### src/rtl/alarm_bank_pkg.sv
// Shared types, BCD limits and helpers for the alarm bank.
// The SNOOZE state exists only when ALARM_BANK_SNOOZE_EN is defined.
package alarm_bank_pkg;

`ifdef ALARM_BANK_SNOOZE_EN
    typedef enum logic [1:0] {
        ST_IDLE   = 2'd0,
        ST_RING   = 2'd1,
        ST_SNOOZE = 2'd2
    } state_t;
`else
    typedef enum logic [1:0] {
        ST_IDLE = 2'd0,
        ST_RING = 2'd1
    } state_t;
`endif

    localparam logic [7:0] BCD_MIN_MAX  = 8'h59;
    localparam logic [7:0] BCD_HOUR_MAX = 8'h23;

    // Bits needed to hold a countdown loaded with 'secs'.
    function automatic int tmr_width(input int secs);
        return $clog2(secs + 1);
    endfunction

    // BCD increment that wraps to 00 once 'max' is reached.
    function automatic logic [7:0] bcd_inc(input logic [7:0] val, input logic [7:0] max);
        logic [7:0] res;
        if (val >= max) begin
            res = 8'h00;
        end else if (val[3:0] >= 4'h9) begin
            res = {val[7:4] + 4'h1, 4'h0};
        end else begin
            res = {val[7:4], val[3:0] + 4'h1};
        end
        return res;
    endfunction

endpackage

### src/rtl/bcd_wrap_cnt.sv
// 8-bit BCD up-counter that advances on a one-cycle enable pulse and
// wraps from MAX back to 00.
module bcd_wrap_cnt
    import alarm_bank_pkg::*;
#(
    parameter logic [7:0] MAX = 8'h59
) (
    input  logic       i_clock,
    input  logic       i_reset,
    input  logic       i_inc,
    output logic [7:0] o_q
);

    logic [7:0] r_q;

    // Counter register.
    always_ff @(posedge i_clock or posedge i_reset) begin
        if (i_reset) begin
            r_q <= 8'h00;
        end else if (i_inc) begin
            r_q <= bcd_inc(r_q, MAX);
        end else begin
            r_q <= r_q;
        end
    end

    assign o_q = r_q;

endmodule

### src/rtl/alarm_bank.sv
// Multi-slot alarm register bank with ring/timeout controller.
// Optional snooze support is built when ALARM_BANK_SNOOZE_EN is defined.
module alarm_bank
    import alarm_bank_pkg::*;
#(
    parameter int NUM_ALARMS     = 4,
    parameter int SEL_W          = 2,
    parameter int RING_SECONDS   = 60,
    parameter int SNOOZE_SECONDS = 300
) (
    input  logic                  clock,
    input  logic                  reset,
    input  logic                  sec_tick,
    input  logic [SEL_W-1:0]      sel,
    input  logic                  minute_set,
    input  logic                  hour_set,
    input  logic                  en_toggle,
    input  logic                  stop,
    input  logic                  snooze,
    input  logic [7:0]            cur_hour,
    input  logic [7:0]            cur_minute,
    input  logic [7:0]            cur_second,
    output logic [7:0]            second_data,
    output logic [7:0]            minute_data,
    output logic [7:0]            hour_data,
    output logic [NUM_ALARMS-1:0] alarm_en,
    output logic                  ring,
    output logic [SEL_W-1:0]      ring_id
);

    localparam int RING_W = tmr_width(RING_SECONDS);
`ifdef ALARM_BANK_SNOOZE_EN
    localparam int SNOOZE_W = tmr_width(SNOOZE_SECONDS);
    localparam int TMR_W    = (RING_W > SNOOZE_W) ? RING_W : SNOOZE_W;
    localparam logic [TMR_W-1:0] SNOOZE_LOAD = TMR_W'(SNOOZE_SECONDS);
`else
    localparam int TMR_W = RING_W;
`endif
    localparam logic [TMR_W-1:0] RING_LOAD = TMR_W'(RING_SECONDS);
    localparam int SEL_SPAN = 2**SEL_W;

    logic r_min_d, r_hour_d, r_tog_d, r_stop_d;
    logic w_min_edge, w_hour_edge, w_tog_edge, w_stop_edge;
`ifdef ALARM_BANK_SNOOZE_EN
    logic r_snooze_d;
    logic w_snooze_edge;
`else
    logic [10:0] w_unused_snooze;
    assign w_unused_snooze = {snooze, 10'(SNOOZE_SECONDS)};
`endif

    logic [7:0]            w_slot_min  [NUM_ALARMS];
    logic [7:0]            w_slot_hour [NUM_ALARMS];
    logic [7:0]            w_min_pad   [SEL_SPAN];
    logic [7:0]            w_hour_pad  [SEL_SPAN];
    logic [NUM_ALARMS-1:0] w_tog_mask;
    logic [NUM_ALARMS-1:0] w_id_hit;
    logic [NUM_ALARMS-1:0] w_slot_match;
    logic [NUM_ALARMS-1:0] r_alarm_en;
    logic                  w_match_any;
    logic [SEL_W-1:0]      w_match_id;
    logic                  r_match_vld;
    logic [SEL_W-1:0]      r_match_id;
    logic                  w_dis_ring;

    state_t           r_state, w_state_nxt;
    logic [TMR_W-1:0] r_timer, w_timer_nxt, w_timer_dec;
    logic [SEL_W-1:0] r_ring_id, w_ring_id_nxt;
    logic             r_ring;

    // Key history bits for rising-edge detection.
    always_ff @(posedge clock or posedge reset) begin
        if (reset) begin
            r_min_d    <= 1'b0;
            r_hour_d   <= 1'b0;
            r_tog_d    <= 1'b0;
            r_stop_d   <= 1'b0;
`ifdef ALARM_BANK_SNOOZE_EN
            r_snooze_d <= 1'b0;
`endif
        end else begin
            r_min_d    <= minute_set;
            r_hour_d   <= hour_set;
            r_tog_d    <= en_toggle;
            r_stop_d   <= stop;
`ifdef ALARM_BANK_SNOOZE_EN
            r_snooze_d <= snooze;
`endif
        end
    end

    assign w_min_edge  = minute_set & ~r_min_d;
    assign w_hour_edge = hour_set & ~r_hour_d;
    assign w_tog_edge  = en_toggle & ~r_tog_d;
    assign w_stop_edge = stop & ~r_stop_d;
`ifdef ALARM_BANK_SNOOZE_EN
    assign w_snooze_edge = snooze & ~r_snooze_d;
`endif

    for (genvar gi = 0; gi < NUM_ALARMS; gi++) begin : g_slot
        logic w_hit;
        assign w_hit = (sel == SEL_W'(gi));

        bcd_wrap_cnt #(.MAX(BCD_MIN_MAX)) u_min (
            .i_clock (clock),
            .i_reset (reset),
            .i_inc   (w_min_edge & w_hit),
            .o_q     (w_slot_min[gi])
        );

        bcd_wrap_cnt #(.MAX(BCD_HOUR_MAX)) u_hour (
            .i_clock (clock),
            .i_reset (reset),
            .i_inc   (w_hour_edge & w_hit),
            .o_q     (w_slot_hour[gi])
        );

        assign w_tog_mask[gi]   = w_tog_edge & w_hit;
        assign w_id_hit[gi]     = (r_ring_id == SEL_W'(gi));
        assign w_min_pad[gi]    = w_slot_min[gi];
        assign w_hour_pad[gi]   = w_slot_hour[gi];
        assign w_slot_match[gi] = r_alarm_en[gi] && (cur_second == 8'h00) &&
                                  (w_slot_hour[gi] == cur_hour) &&
                                  (w_slot_min[gi] == cur_minute);
    end

    // Unpopulated select codes read back as 00.
    for (genvar gp = NUM_ALARMS; gp < SEL_SPAN; gp++) begin : g_pad
        assign w_min_pad[gp]  = 8'h00;
        assign w_hour_pad[gp] = 8'h00;
    end

    assign second_data = 8'h00;
    assign minute_data = w_min_pad[sel];
    assign hour_data   = w_hour_pad[sel];

    // Per-slot enable flags.
    always_ff @(posedge clock or posedge reset) begin
        if (reset) begin
            r_alarm_en <= {NUM_ALARMS{1'b0}};
        end else begin
            r_alarm_en <= r_alarm_en ^ w_tog_mask;
        end
    end

    // Lowest-index matching slot wins; scan high to low so it overrides last.
    always_comb begin
        w_match_any = |w_slot_match;
        w_match_id  = {SEL_W{1'b0}};
        for (int i = NUM_ALARMS - 1; i >= 0; i--) begin
            w_match_id = w_slot_match[i] ? SEL_W'(i) : w_match_id;
        end
    end

    // Match result sampled only on second ticks.
    always_ff @(posedge clock or posedge reset) begin
        if (reset) begin
            r_match_vld <= 1'b0;
            r_match_id  <= {SEL_W{1'b0}};
        end else begin
            r_match_vld <= sec_tick & w_match_any;
            r_match_id  <= w_match_id;
        end
    end

    assign w_dis_ring  = |(w_tog_mask & r_alarm_en & w_id_hit);
    assign w_timer_dec = r_timer - TMR_W'(1);

    // Ring controller next state; key edges take priority over tick countdown.
    always_comb begin
        w_state_nxt   = r_state;
        w_timer_nxt   = r_timer;
        w_ring_id_nxt = r_ring_id;
        case (r_state)
            ST_IDLE: begin
                if (r_match_vld) begin
                    w_state_nxt   = ST_RING;
                    w_timer_nxt   = RING_LOAD;
                    w_ring_id_nxt = r_match_id;
                end else begin
                    w_state_nxt = ST_IDLE;
                end
            end
            ST_RING: begin
                if (w_stop_edge || w_dis_ring) begin
                    w_state_nxt = ST_IDLE;
`ifdef ALARM_BANK_SNOOZE_EN
                end else if (w_snooze_edge) begin
                    w_state_nxt = ST_SNOOZE;
                    w_timer_nxt = SNOOZE_LOAD;
`endif
                end else if (sec_tick) begin
                    if (w_timer_dec == {TMR_W{1'b0}}) begin
                        w_state_nxt = ST_IDLE;
                    end else begin
                        w_timer_nxt = w_timer_dec;
                    end
                end else begin
                    w_state_nxt = ST_RING;
                end
            end
`ifdef ALARM_BANK_SNOOZE_EN
            ST_SNOOZE: begin
                if (w_stop_edge || w_dis_ring) begin
                    w_state_nxt = ST_IDLE;
                end else if (sec_tick) begin
                    if (w_timer_dec == {TMR_W{1'b0}}) begin
                        w_state_nxt = ST_RING;
                        w_timer_nxt = RING_LOAD;
                    end else begin
                        w_timer_nxt = w_timer_dec;
                    end
                end else begin
                    w_state_nxt = ST_SNOOZE;
                end
            end
`endif
            default: begin
                w_state_nxt = ST_IDLE;
            end
        endcase
    end

    // Ring controller state and registered buzzer request.
    always_ff @(posedge clock or posedge reset) begin
        if (reset) begin
            r_state   <= ST_IDLE;
            r_timer   <= {TMR_W{1'b0}};
            r_ring_id <= {SEL_W{1'b0}};
            r_ring    <= 1'b0;
        end else begin
            r_state   <= w_state_nxt;
            r_timer   <= w_timer_nxt;
            r_ring_id <= w_ring_id_nxt;
            r_ring    <= (w_state_nxt == ST_RING);
        end
    end

    assign alarm_en = r_alarm_en;
    assign ring     = r_ring;
    assign ring_id  = r_ring_id;

endmodule

### config.mk
export PLATFORM = asap7
export DESIGN_NAME = alarm_bank
export DESIGN_NICKNAME = d
export VERILOG_FILES = /design/src/rtl/alarm_bank_pkg.sv /design/src/rtl/bcd_wrap_cnt.sv /design/src/rtl/alarm_bank.sv
export SDC_FILE = /design/constraint.sdc
export NUM_CORES = 1
export LEC_CHECK = 0
export ABC_CLOCK_PERIOD_IN_PS = 246
export BUFFER_PORTS_ARGS = -buffer_cell BUFx3_ASAP7_75t_R
export CAP_MARGIN = 20
export CORE_UTILIZATION = 45
export CORNER = BC
export DETAILED_ROUTE_END_ITERATION = 10
export PLACE_DENSITY = 0.74
export SYNTH_ARGS = -nofsm -noshare
export SYNTH_HDL_FRONTEND = slang
export SYNTH_SLANG_ARGS = --single-unit
### constraint.sdc
# times in ps, capacitances in fF
create_clock -name clock -period 246 [get_ports clock]
set_input_delay 36.9 -clock clock [delete_from_list [all_inputs] [get_ports clock]]
set_output_delay 36.9 -clock clock [all_outputs]
set_load 1 [all_outputs]
==> results of run 1 <==
## worst max-delay path, delay by kind of cell, from the launching register on
family	cells	cell delay (ps)
AOI/OAI and AO/OA	2	44
buffers and inverters	2	36
DFF	1	58
## synthesized netlist by cell type, types with 6 or more instances
| cell type | number |
|---|---|
| OR5x1 | 7 |
| AO21x1 | 38 |
| AOI21x1 | 12 |
| AND3x1 | 35 |
| NOR2x1 | 11 |
| OA21x2 | 11 |
| XNOR2x2 | 36 |
| AND2x2 | 18 |
| OR2x2 | 28 |
| OR3x1 | 26 |
| NAND2x1 | 46 |
| OR4x1 | 14 |
| AND4x1 | 6 |
| OAI21x1 | 28 |
| INVx1 | 50 |
| DFFASRHQNx1 | 72 |
| BUFx2 | 40 |
| OA211x2 | 22 |
| OAI22x1 | 6 |
| XOR2x2 | 21 |
## sequential cells by signal, summed over array words and instances, names as in the netlist
register,cells
r_state,1
r_hour_d,1
r_match_vld,1
r_match_id,2
r_timer,6
g_slot.u_min.o_q,28
ring_id,2
r_min_d,1
r_tog_d,1
alarm_en,4
g_slot.u_hour.o_q,24
r_stop_d,1
## kinds of logic (layout without fill, tap and decap cells)
| family | after synthesis | in the layout |
|---|---|---|
| AO/OA/AOI/OAI | 128 | 128 |
| XOR/XNOR | 58 | 58 |
| buffers and inverters | 92 | 151 |
| flip-flops | 72 | 72 |
| other | 2 | 83 |
| AND/OR/NAND/NOR | 200 | 200 |
## layout make-up
class / instances / area [um2]
clock buffers: 13 / 1.69
inverters: 50 / 2.20
flip-flops and latches: 72 / 27.3
multi-input cells: 386 / 41.9
tie cells: 83 / 3.63
clock inverters: 3 / 0.248
well taps: 94 / 2.74
fillers: 843 / 75.3
repair buffers: 85 / 7.38
## per-layer routing
| metal | track usage [%] | vias to the layer above | wire length [um] |
|---|---|---|---|
| M1 | - | 2059 | - |
| M2 | 20.3 | 3008 | 603 |
| M3 | 18.6 | 339 | 807 |
| M4 | 1.94 | 42 | 140 |
| M5 | 2.79 | 0 | 48 |
| M6 | 0 | 0 | 0 |
| M7 | 0 | - | 0 |
## per-stage QoR
stage                     cells  hold slack [ps]  setup WS (ps)
after floorplan             633             26.9           27.8
after CTS                   786             8.75           22.6
after global placement      762             37.6           26.0
after global routing        786             4.72           16.9
final                       786             5.79           22.5
after detailed placement    762             37.7           24.0
## report_power, final
| part | internal, mW | leakage (nW) | switching [mW] | total, mW |
|---|---|---|---|---|
| combinational | 0.769 | 37.7 | 0.510 | 1.28 |
| clock | 0.182 | 1.59 | 0.163 | 0.345 |
| sequential | 0.670 | 8.15 | 0.309 | 0.979 |
| total | 1.62 | 47.5 | 0.982 | 2.60 |
## worst max-delay path by stage
stage | cells past startpoint | to | slack [ps] | startpoint
finish | 4 | minute_data[5] | 22 | g_slot[0].u_min.o_q[5]
global route | 4 | minute_data[5] | 17 | g_slot[0].u_min.o_q[5]
CTS | 4 | minute_data[5] | 23 | g_slot[0].u_min.o_q[5]
detailed placement | 7 | r_timer[3] | 24 | sel[0]
global placement | 7 | r_timer[3] | 26 | sel[0]
floorplan | 6 | r_match_vld | 28 | g_slot[2].u_hour.o_q[4]
==> reports/results.tsv, run 1 <==
metric	value	unit
PwrDens	29900	nW/um2
DP Area	84.5	um2
first-pass GRT wire length	2550	um
initial core utilization	45.9	%
Synth top area share	36.6	%
compound-gate portion of the synthesized area	18.9	%
Ys Warns	1	
Power Total	2.60	mW
clock-pin slew on the worst setup and hold paths	18	ps
global route overflow	0	
Clock Tree Root	BUFx4	
cells along the critical path	INVx1 > OA211x2 > AO21x1 > BUFx3	
Primary FF master, synth	DFFASRHQNx1	
CP max FO	5	
Final Critical Period	224	ps
Final Util	53.6	%
Worst EP required	209	ps
Worst Skew	3.20	ps
Slowest-stage cell, CP	DFFASRHQNx1	
adder-cell share of the synthesized area	0	%
Startpoint Class	flip-flop	
Rel. slew slack	64.3	%
Reg2Reg Depth	6	
worst reg-to-reg setup slack	28	ps
Top Ports	65	
hold_buf cts	8	
synth top area cells	DFFASRHQNx1 37%, XNOR2x2 7.7%, NAND2x1 5.4%, XOR2x2 4.5%, AO21x1 4.5%	
total CTS buffers	9	
largest family of logic cells by synthesized area	simple AND/OR/NAND/NOR gates	
Syn Area/Cell	0.135	um2
most frequent cells in the layout	76 x BUFx3, 72 x DFFASRHQNx1, 72 x TIEHIx1, 49 x INVx1, 46 x NAND2x1	
number of global-route vias before repair	5073	
post-DP HPWL	1250	um
die height	14.9	um
sequential-to-total area share from yosys stat	36.6	%
Peak VDD IR	6260	uV
Critical Path Sink Type	primary output	
# setup viols final	0	
Detailed Route WL	1600	um
Pleak	47.5	nW
WP data arrival	187	ps
Layout area overhead	16.7	%
CP peak stage delay	58	ps
Design Area, Final	87.1	um2
Clock Sinks	72	
Total GRT Usage	8.98	%
Mapped Area	74.6	um2
Mapped Cells	552	
cell taking the most area after synthesis	DFFASRHQNx1	
status	finished clean	
proportion of layout cells with a drive suffix above 1	35.3	%
NumNets Final	721	
Final Hold Viols	0	
r2r endpoint	r_match_vld	
post-synthesis xor/xnor area fraction	12.5	%
CTS tree	done	
Synth Register Bits	72	
FP Rows	47	
Async SR Flop Fraction	100	%
maximum capacitance violations	0	
DRT Pass-1 Iters	4	
via-per-instance ratio	6.93	
post-CTS sizing	0	
pin count of the biggest net entering global routing	73	
Max Fclk	4.47	GHz
reg2reg start	g_slot[2].u_min.o_q[4]	
Die ar.	221	um2
Final ANT Viol Nets	0	
Placer Congestion	0.606	
worst hold path class	in -> async	
WL per Instance	2.03	um
DRC	0	
core area	162	um2
Fin Setup TNS	0	ps
DR iter-0 viols	159	
slew at the pin closest to its max-slew limit	114	ps
# port buffers	52	
commonest non-fill, non-tap cell in the layout	BUFx3	
die width	14.9	um
Post CTS Setup Buffer Count	0	
CP Class	reg -> out	
RSZ-0062 raised after global routing	false	
worst-case clock buffer depth	2	
crit share post-route	90.9	%
Slew Limit Fails	0	
Simple-Gate Fraction of Synth Area	24.7	%
htree depth	3	
clock latency on the worst-skew pair	48	ps
via count	5448	
ANT cells	0	
Netlist cell types	36	
No activity file was read; power rests on OpenSTA's default activity.
==> inputs of run 2 (changes only) <==
- CORE_UTILIZATION: 45 -> 59
- MAX_ROUTING_LAYER: not set -> M5
- PLACE_DENSITY: 0.74 -> 0.9
==> reports/results.tsv, run 2 (same netlist as run 1, synthesis figures left out) <==
metric	value	unit	change
htree depth	3		unchanged
most frequent cells in the layout	74 x BUFx3, 72 x DFFASRHQNx1, 72 x TIEHIx1, 49 x INVx1, 46 x NAND2x1		
CP peak stage delay	58	ps	about the same
worst-case clock buffer depth	2		unchanged
slew at the pin closest to its max-slew limit	95.2	ps	-19.1 ps
reg2reg start	g_slot[2].u_min.o_q[4]		
DRT Pass-1 Iters	6		+2
clock network fraction of design power	11.8	%	-1.5 points
# setup viols final	0		unchanged
FP Rows	41		-13%
Fill cells	614		-27%
initial core utilization	60.3	%	+14 points
CP max FO	5		unchanged
first-pass GRT wire length	2440	um	-4.0%
crit share post-route	91.0	%	+0.17 points
Post CTS Setup Buffer Count	0		unchanged
CTS tree	done		
core area	124	um2	-24%
WL per Instance	2.00	um	-1.8%
via-per-instance ratio	7.15		+3.1%
M3 WL	792	um	-1.9%
post-DP HPWL	1240	um	-1.5%
origin of the worst setup path	g_slot[0].u_min.o_q[5]		
r2r endpoint	r_match_vld		
Startpoint Class	flip-flop		
Highest Signal Layer	M5		
Pleak	46.9	nW	-1.2%
Final Util	69.7	%	+16 points
Peak VDD IR	15700	uV	+150%
cells along the critical path	INVx1 > OA211x2 > AO21x1 > BUFx3		
Rel. slew slack	70.2	%	+6.0 points
status	finished clean		
Final Critical Period	224	ps	+0.426 ps
total CTS buffers	9		unchanged
proportion of layout cells with a drive suffix above 1	35.1	%	-0.19 points
RSZ-0062 raised after global routing	false		
maximum capacitance violations	0		unchanged
Final ANT Viol Nets	0		unchanged
Critical Path Sink Type	primary output		
Top Ports	65		unchanged
die height	13.2	um	-11%
Internal	1.57	mW	-2.9%
ANT cells	0		unchanged
clock latency on the worst-skew pair	48	ps	about the same
sequential power share	38.4	%	+0.8 points
# port buffers	52		unchanged
Total GRT Usage	14.1	%	+5.2 points
Worst Skew	2.84	ps	-0.359 ps
Layout area overhead	15.7	%	
WL M4	183	um	+31%
DR iter-0 viols	194		+22%
Largest register FFs	28		unchanged
Clock Sinks	72		unchanged
die width	13.2	um	-11%
M2 wire length	512	um	-15%
Die ar.	175	um2	-21%
Max Fclk	4.47	GHz	-0.19%
Hold Slack	3.63	ps	-2.16 ps
Reg2Reg Depth	6		unchanged
clock-pin slew on the worst setup and hold paths	18	ps	about the same
Slowest-stage cell, CP	DFFASRHQNx1		
PwrDens	29600	nW/um2	-1.1%
number of global-route vias before repair	5083		+0.20%
NumNets Final	719		-0.28%
DRC	0		unchanged
sw power	0.978	mW	-0.45%
commonest non-fill, non-tap cell in the layout	BUFx3		
Final Hold Viols	0		unchanged
Worst EP required	209	ps	about the same
pin count of the biggest net entering global routing	45		-38%
Net Sw Frac	38.3	%	+0.58 points
worst hold path class	in -> async		
CP Class	reg -> out		
Comb pwr share	49.8	%	+0.6 points
via count	5517		+1.3%
global route overflow	0		unchanged
Slew Limit Fails	0		unchanged
CP Capture Point	minute_data[5]		
Detailed Route WL	1540	um	-3.5%
WP data arrival	187	ps	about the same
Placer Congestion	0.703		+16%
worst reg-to-reg setup slack	29	ps	about the same
Clock Tree Root	BUFx4		
Fin Setup TNS	0	ps	unchanged
run 2: cell types whose count changed in the layout (fill, tap and decap cells not counted):
| cell | previous run | this run |
|---|---|---|
| INVx4 | 0 | 1 |
| BUFx12 | 3 | 0 |
| BUFx8 | 0 | 2 |
| BUFx3 | 76 | 74 |
run 2: power by group through the flow:
stage,logic [mW],clock network [mW],registers (mW)
finish,1.27,0.301,0.981
global route,1.32,0.317,0.995
CTS,1.26,0.303,0.976
detailed placement,1.26,0,0.985
global placement,1.23,0,0.979
floorplan,1.14,0,0.882
run 2: timing repair:
action	in CTS	in global routing
endpoints found under the setup margin	0	0
gates resized for setup	0	0
endpoints found under the hold margin	4	0
hold buffers	8	0
run 2: worst min path at each step:
stage	startpoint	endpoint	slack, ps	depth (start not counted)
after floorplan	hour_set	r_hour_d	27	0
final	reset	g_slot[0].u_hour.o_q[2]	4	2
after CTS	reset	g_slot[0].u_hour.o_q[2]	4	2
after global placement	hour_set	r_hour_d	38	1
after global routing	reset	g_slot[0].u_hour.o_q[2]	4	2
after detailed placement	en_toggle	r_tog_d	38	1
run 2: metal layers:
metal  global-route usage (%)  vias up
M3                       22.9      426
M6                          -        0
M5                       3.64        0
M2                       24.2     2970
M4                       2.23       65
M7                          -        -
M1                          -     2056
run 2: layout make-up:
class	instances	area [um2]	area share, %
clock inverter	4	0.335	0.389
multi-input combinational	386	41.9	48.5
tap	82	2.39	2.77
timing repair buffer	83	7.20	8.35
tie	83	3.63	4.21
inverter	50	2.20	2.55
sequential	72	27.3	31.6
clock buffer	12	1.34	1.55
run 2: critical path, delay by kind of cell, from the launching register on:
| family | cells | cell delay (ps) |
|---|---|---|
| compound gates | 2 | 44 |
| buf+inv | 2 | 36 |
| flops | 1 | 58 |
run 2: through the flow:
stage                     cells  setup slack (ps)  instance area (um2)  total power [mW]
after floorplan             633              27.8                 78.1              2.02
after global placement      748              24.6                 84.0              2.21
after detailed placement    748              22.7                 84.0              2.24
after CTS                   772              22.2                 86.3              2.54
after global routing        772              17.2                 86.3              2.63
final                       772              22.0                 86.3              2.55
==> inputs of run 3 (changes only) <==
- CORE_ASPECT_RATIO: not set -> 1.2
==> reports/results.tsv, run 3 (same netlist as run 1, synthesis figures left out) <==
metric	value	unit	change
clock latency on the worst-skew pair	47	ps	about the same
DR iter-0 viols	163		-16%
Worst Skew	3.40	ps	+0.563 ps
Largest register FFs	28		unchanged
WL per Instance	2.00	um	+0.13%
CP max FO	5		unchanged
ANT cells	0		unchanged
post-DP HPWL	1250	um	+0.85%
Power Total	2.55	mW	-0.27%
CP peak stage delay	55	ps	-4 ps
# setup viols final	0		unchanged
die width	12.3	um	-7.4%
Startpoint Class	flip-flop		
status	finished clean		
Final Hold Viols	0		unchanged
most frequent cells in the layout	74 x BUFx3, 72 x DFFASRHQNx1, 72 x TIEHIx1, 49 x INVx1, 46 x NAND2x1		
slew at the pin closest to its max-slew limit	90.7	ps	-4.49 ps
die height	14.3	um	+8.1%
via-per-instance ratio	7.05		-1.3%
Pleak	46.9	nW	about the same
# port buffers	52		unchanged
Die ar.	176	um2	+0.12%
pin count of the biggest net entering global routing	48		+6.7%
crit share post-route	90.7	%	-0.34 points
cells along the critical path	XNOR2x2 > OR4x1 > OR5x1 > OR5x1 > NAND2x1 > OA31x2		
RSZ-0062 raised after global routing	false		
Clock Sinks	72		unchanged
Placer Congestion	0.665		-5.4%
first-pass GRT wire length	2510	um	+2.8%
proportion of layout cells with a drive suffix above 1	34.8	%	-0.28 points
Rel. slew slack	71.6	%	+1.4 points
Total GRT Usage	14.3	%	+0.18 points
Layout area overhead	15.8	%	
most frequent cell on the critical path	OR5x1		
worst-case clock buffer depth	2		unchanged
Top Ports	65		unchanged
clock-pin slew on the worst setup and hold paths	16	ps	about the same
NumNets Final	719		unchanged
initial core utilization	60.2	%	-0.13 points
commonest non-fill, non-tap cell in the layout	BUFx3		
htree depth	3		unchanged
worst hold path class	in -> async		
global route overflow	0		unchanged
CTS tree	done		
Clock Tree Root	BUFx4		
PwrDens	29500	nW/um2	-0.42%
Slew Limit Fails	0		unchanged
DRC	0		unchanged
Peak VDD IR	9980	uV	-36%
via count	5479		-0.69%
CP Class	reg -> reg		
DRT Pass-1 Iters	4		-2
core area	124	um2	+0.21%
number of global-route vias before repair	5098		+0.30%
Slowest-stage cell, CP	DFFASRHQNx1		
Detailed Route WL	1560	um	+0.78%
Critical Path Sink Type	flip-flop		
total CTS buffers	9		unchanged
maximum capacitance violations	0		unchanged
Final ANT Viol Nets	0		unchanged
Max Fclk	4.48	GHz	+0.38%
Worst EP required	278	ps	+69 ps
FP Rows	45		+9.8%
Fin Setup TNS	0	ps	unchanged
WP data arrival	255	ps	+68 ps
Final Critical Period	223	ps	-0.844 ps
run 3: cell count changes in the layout (fill, tap and decap cells not counted), sizes merged:
cell  change
INV       -4
BUF       +1
run 3: final cells by class:
class	count	area (um2)
Timing Repair Buffer	83	7.20
Tie cell	83	3.63
Clock buffer	13	1.57
Fill cell	600	37.6
Tap cell	90	2.62
Inverter	50	2.20
Sequential cell	72	27.3
Multi-Input combinational cell	386	41.9
run 3: timing repair:
action / in CTS / in global routing
setup buffers: 0 / 0
gates resized for setup: 0 / 0
hold buffers: 7 / 1
endpoints found under the hold margin: 4 / 1
run 3: worst paths after layout:
check / slack [ps] / startpoint / endpoint / depth (start not counted)
worst max-delay path: 23 / g_slot[2].u_min.o_q[3] / r_match_vld / 6
worst min-delay path: 4 / reset / r_timer[2] / 2
worst max register to register: 23 / g_slot[2].u_min.o_q[3] / r_match_vld / 6
worst min register to register: 44 / ring_id[0] / ring_id[0] / 1
max in group asynchronous: 173 / reset / g_slot[2].u_hour.o_q[5] / 3
min in group clock: 12 / minute_set / r_min_d / 3
run 3: report_power, final:
| group | switching, mW | internal (mW) |
|---|---|---|
| logic | 0.503 | 0.760 |
| registers | 0.316 | 0.671 |
| clock network | 0.139 | 0.156 |
| total | 0.959 | 1.59 |
run 3: per-stage QoR:
stage / instance area (um2) / hold slack, ps / util [%] / cells / worst slack, ps
floorplan: 78.1 / 26.9 / - / 633 / 27.8
CTS: 86.3 / 0.118 / 69.6 / 776 / 23.4
global route: 86.4 / 3.37 / 69.7 / 777 / 17.6
detailed placement: 84.2 / 37.8 / 67.9 / 756 / 27.0
finish: 86.4 / 3.69 / 69.7 / 777 / 22.9
global placement: 84.2 / 37.7 / 67.9 / 756 / 27.6
run 3: worst max-delay path: cells and delay by family (launching register included):
family	cells	cell delay [ps]
AO/OA/AOI/OAI	1	21
XOR/XNOR	1	30
flip-flops	1	55
AND/OR/NAND/NOR	4	102
run 3: per-layer routing:
layer  wire, um  track usage, %
M7            0               -
M6            0               -
M5           49            2.93
M4          157            2.04
M3          850            24.4
M2          497            23.8
